### config.mk
export PLATFORM = ihp-sg13g2
export DESIGN_NAME = image_dilation_3x3
export DESIGN_NICKNAME = d
export VERILOG_FILES = /design/src/rtl/img_pkg.sv /design/src/rtl/line_buffer_1b.sv /design/src/rtl/image_dilation_3x3.sv
export SDC_FILE = /design/constraint.sdc
export NUM_CORES = 2
export LEC_CHECK = 0
export BUFFER_PORTS_ARGS = -buffer_cell sg13g2_buf_2
export CORE_MARGIN = 24
export CORE_UTILIZATION = 60
export CTS_CLUSTER_DIAMETER = 80
export DETAILED_ROUTE_END_ITERATION = 10
export PLACE_DENSITY = 0.79
export SYNTH_ARGS = -nofsm -noshare
export SYNTH_HDL_FRONTEND = slang
export SYNTH_SLANG_ARGS = --single-unit
### constraint.sdc
create_clock -name clk -period 3.5 [get_ports clk]
set_input_delay 0.7 -clock clk [delete_from_list [all_inputs] [get_ports clk]]
set_output_delay 0.7 -clock clk [all_outputs]
set_load 0.05 [all_outputs]
### src/rtl/img_pkg.sv
// Shared definitions for the 3x3 binary dilation pipeline.
//   COL_DFLT / ROW_DFLT : default frame geometry
//   CNT_W               : width of the linear position counters
//   PIX_FG / PIX_BG     : output pixel codes
//   state_e             : controller state encoding
package img_pkg;

  localparam int COL_DFLT = 640;
  localparam int ROW_DFLT = 480;
  localparam int CNT_W    = 19;

  localparam logic [7:0] PIX_FG = 8'hFF;
  localparam logic [7:0] PIX_BG = 8'h00;

  typedef enum logic [1:0] {
    IDLE  = 2'd0,
    FILL  = 2'd1,
    RUN   = 2'd2,
    FLUSH = 2'd3
  } state_e;

endpackage

### src/rtl/line_buffer_1b.sv
// DEPTH-deep 1-bit delay line built as a circular RAM. The same address is
// read and then overwritten on every enabled cycle, so q is the bit that
// was written DEPTH enables ago. Contents are not reset.
//   clk : clock          rst : async active-high reset (pointer only)
//   en  : advance        d   : bit in       q : bit delayed by DEPTH
module line_buffer_1b
  import img_pkg::*;
#(
  parameter int DEPTH = COL_DFLT
) (
  input  logic clk,
  input  logic rst,
  input  logic en,
  input  logic d,
  output logic q
);

  localparam int AW = (DEPTH > 1) ? $clog2(DEPTH) : 1;

  logic          mem_q [DEPTH];
  logic [AW-1:0] ptr_q;

  assign q = mem_q[ptr_q];

  always_ff @(posedge clk) begin
    if (en) mem_q[ptr_q] <= d;
  end

  always_ff @(posedge clk or posedge rst) begin
    if (rst) begin
      ptr_q <= '0;
    end else if (en) begin
      ptr_q <= (ptr_q == AW'(DEPTH - 1)) ? '0 : ptr_q + 1'b1;
    end
  end

endmodule

### src/rtl/image_dilation_3x3.sv
// Streaming 3x3 binary dilation, one pixel per clock in raster order.
// Outputs lag accepted inputs by COL+1 positions; the tail of the frame is
// flushed with background as the virtual row below the image.
//   clk, rst          : clock, async active-high reset
//   data_in, in_valid : input pixel and qualifier, accepted with in_ready
//   in_ready          : pixel can be accepted this cycle
//   data_out, w_en    : dilated pixel (FF/00) and its one-cycle strobe
//   frame_done        : pulses with the last output pixel of a frame
//
// state | meaning
// IDLE  | waiting for the first pixel of a frame
// FILL  | priming line buffers, first COL+1 pixels, no output
// RUN   | each accepted pixel yields one output next cycle
// FLUSH | input closed, emit remaining COL+1 outputs
module image_dilation_3x3
  import img_pkg::*;
#(
  parameter int COL    = COL_DFLT,
  parameter int ROW    = ROW_DFLT,
  parameter int THRESH = 128
) (
  input  logic       clk,
  input  logic       rst,
  input  logic [7:0] data_in,
  input  logic       in_valid,
  output logic       in_ready,
  output logic [7:0] data_out,
  output logic       w_en,
  output logic       frame_done
);

  localparam logic [CNT_W-1:0] LAST_PIX = CNT_W'(ROW * COL - 1);
  localparam logic [CNT_W-1:0] COL_LAST = CNT_W'(COL - 1);
  localparam logic [CNT_W-1:0] ROW_LAST = CNT_W'(ROW - 1);

  state_e           state_q;
  logic [CNT_W-1:0] in_cnt_q, out_cnt_q, out_col_q, out_row_q;
  logic             in_ready_q, w_en_q, frame_done_q;
  logic [7:0]       data_out_q;
  // Window columns c-1 and c; bit0 = row r-1, bit1 = row r, bit2 = row r+1.
  logic [2:0]       win_l_q, win_m_q;

  logic       accept, step, emit, last_out, fg_in, lb0_rd, lb1_rd, dil_d;
  logic [2:0] col_new, row_mask, win_d;

  assign accept   = in_valid && in_ready_q && (state_q != FLUSH);
  assign step     = accept || (state_q == FLUSH);
  assign emit     = (accept && (state_q == RUN)) || (state_q == FLUSH);
  assign last_out = (out_cnt_q == LAST_PIX);
  assign fg_in    = (state_q != FLUSH) && (data_in >= 8'(THRESH));

  line_buffer_1b #(.DEPTH(COL)) u_lb0 (
    .clk(clk), .rst(rst), .en(step), .d(fg_in), .q(lb0_rd)
  );
  line_buffer_1b #(.DEPTH(COL)) u_lb1 (
    .clk(clk), .rst(rst), .en(step), .d(lb0_rd), .q(lb1_rd)
  );

  // Newest column sits at col c+1 of the window. At col COL-1 it actually
  // holds column 0 of later rows, so it must be masked, as must the left
  // column at col 0. Top/bottom rows are masked at the frame edges, which
  // also hides stale line-buffer content from a previous frame.
  assign col_new  = {fg_in, lb0_rd, lb1_rd};
  assign row_mask = {out_row_q != ROW_LAST, 1'b1, out_row_q != '0};
  assign win_d    = ((win_l_q & {3{out_col_q != '0}})
                   | win_m_q
                   | (col_new & {3{out_col_q != COL_LAST}})) & row_mask;
  assign dil_d    = |win_d;

  assign in_ready   = in_ready_q;
  assign data_out   = data_out_q;
  assign w_en       = w_en_q;
  assign frame_done = frame_done_q;

  always_ff @(posedge clk or posedge rst) begin
    if (rst) begin
      state_q      <= IDLE;
      in_cnt_q     <= '0;
      out_cnt_q    <= '0;
      out_col_q    <= '0;
      out_row_q    <= '0;
      in_ready_q   <= 1'b0;
      w_en_q       <= 1'b0;
      frame_done_q <= 1'b0;
      data_out_q   <= PIX_BG;
      win_l_q      <= '0;
      win_m_q      <= '0;
    end else begin
      w_en_q       <= emit;
      frame_done_q <= emit && last_out;

      if (emit) begin
        data_out_q <= dil_d ? PIX_FG : PIX_BG;
        if (last_out) begin
          out_cnt_q <= '0;
          out_col_q <= '0;
          out_row_q <= '0;
        end else begin
          out_cnt_q <= out_cnt_q + 1'b1;
          if (out_col_q == COL_LAST) begin
            out_col_q <= '0;
            out_row_q <= out_row_q + 1'b1;
          end else begin
            out_col_q <= out_col_q + 1'b1;
          end
        end
      end

      if (step) begin
        win_m_q <= col_new;
        win_l_q <= win_m_q;
      end

      case (state_q)
        // in_ready rises one cycle after entering IDLE, so nothing is taken
        // in the frame_done cycle.
        IDLE: begin
          in_ready_q <= 1'b1;
          if (accept) begin
            in_cnt_q <= CNT_W'(1);
            state_q  <= FILL;
          end
        end
        FILL: begin
          if (accept) begin
            in_cnt_q <= in_cnt_q + 1'b1;
            if (in_cnt_q == CNT_W'(COL)) state_q <= RUN;
          end
        end
        RUN: begin
          if (accept) begin
            if (in_cnt_q == LAST_PIX) begin
              in_cnt_q   <= '0;
              in_ready_q <= 1'b0;
              state_q    <= FLUSH;
            end else begin
              in_cnt_q <= in_cnt_q + 1'b1;
            end
          end
        end
        FLUSH: begin
          if (last_out) state_q <= IDLE;
        end
        default: state_q <= IDLE;
      endcase
    end
  end

endmodule

==> flow_summary.yaml <==
status:
  violations: "max-fanout violations"
  status: "finished, violations left"
timing:
  worst_slack_ps: 205
  worst_slew_pin_slew_ps: 855
  rsz0062_at_grt: "no"
  drv_fanout: 1
  skew_ps: 18.1
  timing.final.crit_share_pct: 94.1
  hold_viol: 0
  maxSlewHeadroom_pct: 65.9
  final_max_slew_viol_count: 0
  setup_viol: 0
  fin_setup_tns_ps: 0
  period_needed_ps: 3290
  fmax_mhz: 304
placement:
  post-place-ws_ps: 167
  port_buffers: 14
  hpwl_um: 208000
  gp_congestion: 0.482
  placed_cells: 7983
routing:
  via_count: 52500
  dr.pass1.iters: 5
  routed_wl_um: 283000
  route.metal3.wl_um: 124000
  drtIter0Drc: 3433
  wire_per_inst_um: 34.3
  wl_metal4_um: 15700
  drc: 0
  drt-metal2-wl_um: 142000
  ant_nets: 0
  vias_per_cell: 6.38
die:
  core_um2: 221000
  ioPinCount: 22
  row_count: 124
  fp.dieH_um: 519
  tap_cells: 0
  die_area_um2: 270000
  initial_core_util_pct: 60.4
  dieWidth_um: 519
power:
  p_leak_uw: 5.35
  power_uw: 48200
  power_density_nw_per_um2: 318
  ir_worst_vdd_uv: 12600
clock_network:
  clockBufferDepth: 4
  cts_root_buffer: "buf_16"
  cts_buffers: 224
  clock-sinks: 1388
  htree_levels: 5
  clock_latency_ps: 430
  cts.clk_slew.worst_paths_ps: 20
  cts_tree: "done"
critical_path:
  critPathKind: "register to register"
  startpoint_type: "register"
  crit_start: "u_lb1.ptr_q[1]"
  crit_required_ps: 3790
  critPathCaptureType: "register"
  worstPathCellList: "buf_2 > buf_4 > buf_1 > buf_1 > buf_1 > mux2_1 > nand3_1 > o21ai_1 > nor3_1 > nand3_1 > nand4_1 > buf_1 > nand4_1 > o21ai_1 > nand3_1"
  critical_path.max_fanout: 8
  critPathSlowestCell: "nand4_1"
  cp.arrival_ps: 3590
  critical-path-max-stage-delay_ps: 420
  worstReg2RegStart: "u_lb1.ptr_q[1]"
  cp.buffers_inverters: 6
  path_delay_family: "buffers and inverters"
  crit_top_cell: "buf_1"
grt:
  busiest_layer: "Metal2"
  grt.metal4_usage_pct: 0.552
  grt_pass1_vias: 52800
  grt-ovfl-total: 0
  grt.total_usage_pct: 13.1
  grt_max_degree: 17
  use_metal2_pct: 32.1
  antenna_found_initial: 0
  use_metal3_pct: 20.9
  grt_pass1_wl_um: 416000
synthesis:
  synth_seq_cells: 1388
  syn_area_um2: 133000
  yosysWarnings: 1
  synth.avg_cell_area_um2: 20.3
  synth_top_area_share_pct: 51.0
  synth_cells: 6560
  synth_cell_type_count: 36
  yosysSeqAreaShare_pct: 51.0
  ys_top_cells_by_area: "dfrbpq_1 51%, mux2_1 23%, nand2_1 7.2%"
  synth_area_leader_cell: "dfrbpq_1"
min_path:
  hp-class: "register to register"
  hold_start: "out_cnt_q[11]"
finish:
  fin_nets: 8220
  diodes: 0
  drive_above_1_share_pct: 5.28
  fillCellCount: 9409
  area_delta_synth_final_pct: 13.9
  final_cells: 8227
  final_cell_mix: "1721 x mux2_1, 1388 x dfrbpq_1, 1321 x nand2_1"
  final_common_cell: "mux2_1"
run:
  max-cap-violations: 0
-- layer usage --
layer	up-vias	part of all wire (%)
Metal1	25700	-
Metal2	24700	50
Metal5	-	0.35
Metal3	2063	44
Metal4	86	5.5
-- where the power goes --
part           internal (µW)  switching [µW]
Combinational           4290            6310
Sequential             22300             328
Clock                   9970            4980
-- cell type report --
class                      instances  area, µm²  share of cell area [%]
sequential                      1388      68000                    44.8
multi-input combinational       4373      56000                    36.9
clock buffer                     240      10900                    7.17
tie                             1280       9290                    6.12
timing repair buffer             912       7420                    4.89
inverter                          30        163                   0.108
clock inverter                     4       25.4                  0.0167
-- synth_stat cells --
master       n
nor4_1      35
buf_4       99
a221oi_1     9
and3_1      11
or2_1       14
buf_1      425
nor2_1     213
or3_1        3
buf_2      161
nor2b_1    114
xor2_1      29
a21o_1      10
nand2b_1    25
tiehi        1
nor3_2       4
dfrbpq_1  1388
and4_1      18
buf_16      55
nand2_1   1321
nor2_2       5
buf_8       28
xnor2_1     42
mux4_1      79
and2_1      46
nor3_1      36
a22oi_1    145
nand4_1     77
a21oi_1     89
nand3_1    225
inv_1       30
nor4_2       1
mux2_1    1721
o21ai_1     89
or4_1        5
nand3b_1     3
nor2b_2      4
-- per-stage QoR --
stage	hold WS, ps	instance area (µm²)	utilization, %
2_1_floorplan	260	143000	-
3_3_place_gp	273	141000	63.8
3_5_place_dp	273	141000	63.8
4_1_cts	279	152000	68.8
5_1_grt	290	152000	68.8
6_report	279	152000	68.8
-- cells by family after synthesis --
| family | count (synthesis) | share of synthesized area (%) |
|---|---|---|
| xor gates and xnor gates | 71 | 0.773 |
| muxes | 1800 | 25.7 |
| AOI/OAI and AO/OA | 342 | 2.59 |
| DFF | 1388 | 51.0 |
| buffers and inverters | 798 | 6.98 |
| other | 1 | 0.00545 |
| and+or+nand+nor | 2160 | 13.0 |
-- registers in the layout, indices dropped and copies added, names as in the netlist --
| signal | cells |
|---|---|
| data_out | 1 |
| frame_done | 1 |
| in_cnt_q | 19 |
| in_ready | 1 |
| out_cnt_q | 19 |
| out_col_q | 19 |
| out_row_q | 19 |
| state_q | 2 |
| u_lb0.mem_q | 640 |
| u_lb0.ptr_q | 10 |
| u_lb1.mem_q | 640 |
| u_lb1.ptr_q | 10 |
| w_en | 1 |
| win_l_q | 3 |
| win_m_q | 3 |
-- repair_timing --
action	CTS	global route
endpoints found under the setup margin	0	8
endpoints found under the hold margin	0	0
hold buffers	0	0
resized for setup	0	4
setup buffers	0	0
-- worst paths after layout --
| path | slack, ps | endpoint | cells past startpoint |
|---|---|---|---|
| max | 210 | data_out[6] | 15 |
| min | 280 | out_cnt_q[11] | 1 |
| max reg2reg | 210 | data_out[6] | 15 |
| min reg2reg | 280 | out_cnt_q[11] | 1 |
| max in group asynchronous | 2040 | out_cnt_q[17] | 5 |
| min in group asynchronous | 880 | out_col_q[4] | 3 |
-- worst register-to-register path: stages (launching register included) --
cell      delay [ps]
dfrbpq_1         390
buf_2            240
buf_4            140
buf_1            240
buf_1            260
buf_1            270
mux2_1           220
nand3_1           50
o21ai_1           90
nor3_1           160
nand3_1          110
nand4_1           70
buf_1            150
nand4_1          420
o21ai_1          240
nand3_1          120
(Power assumes the default switching activity.)
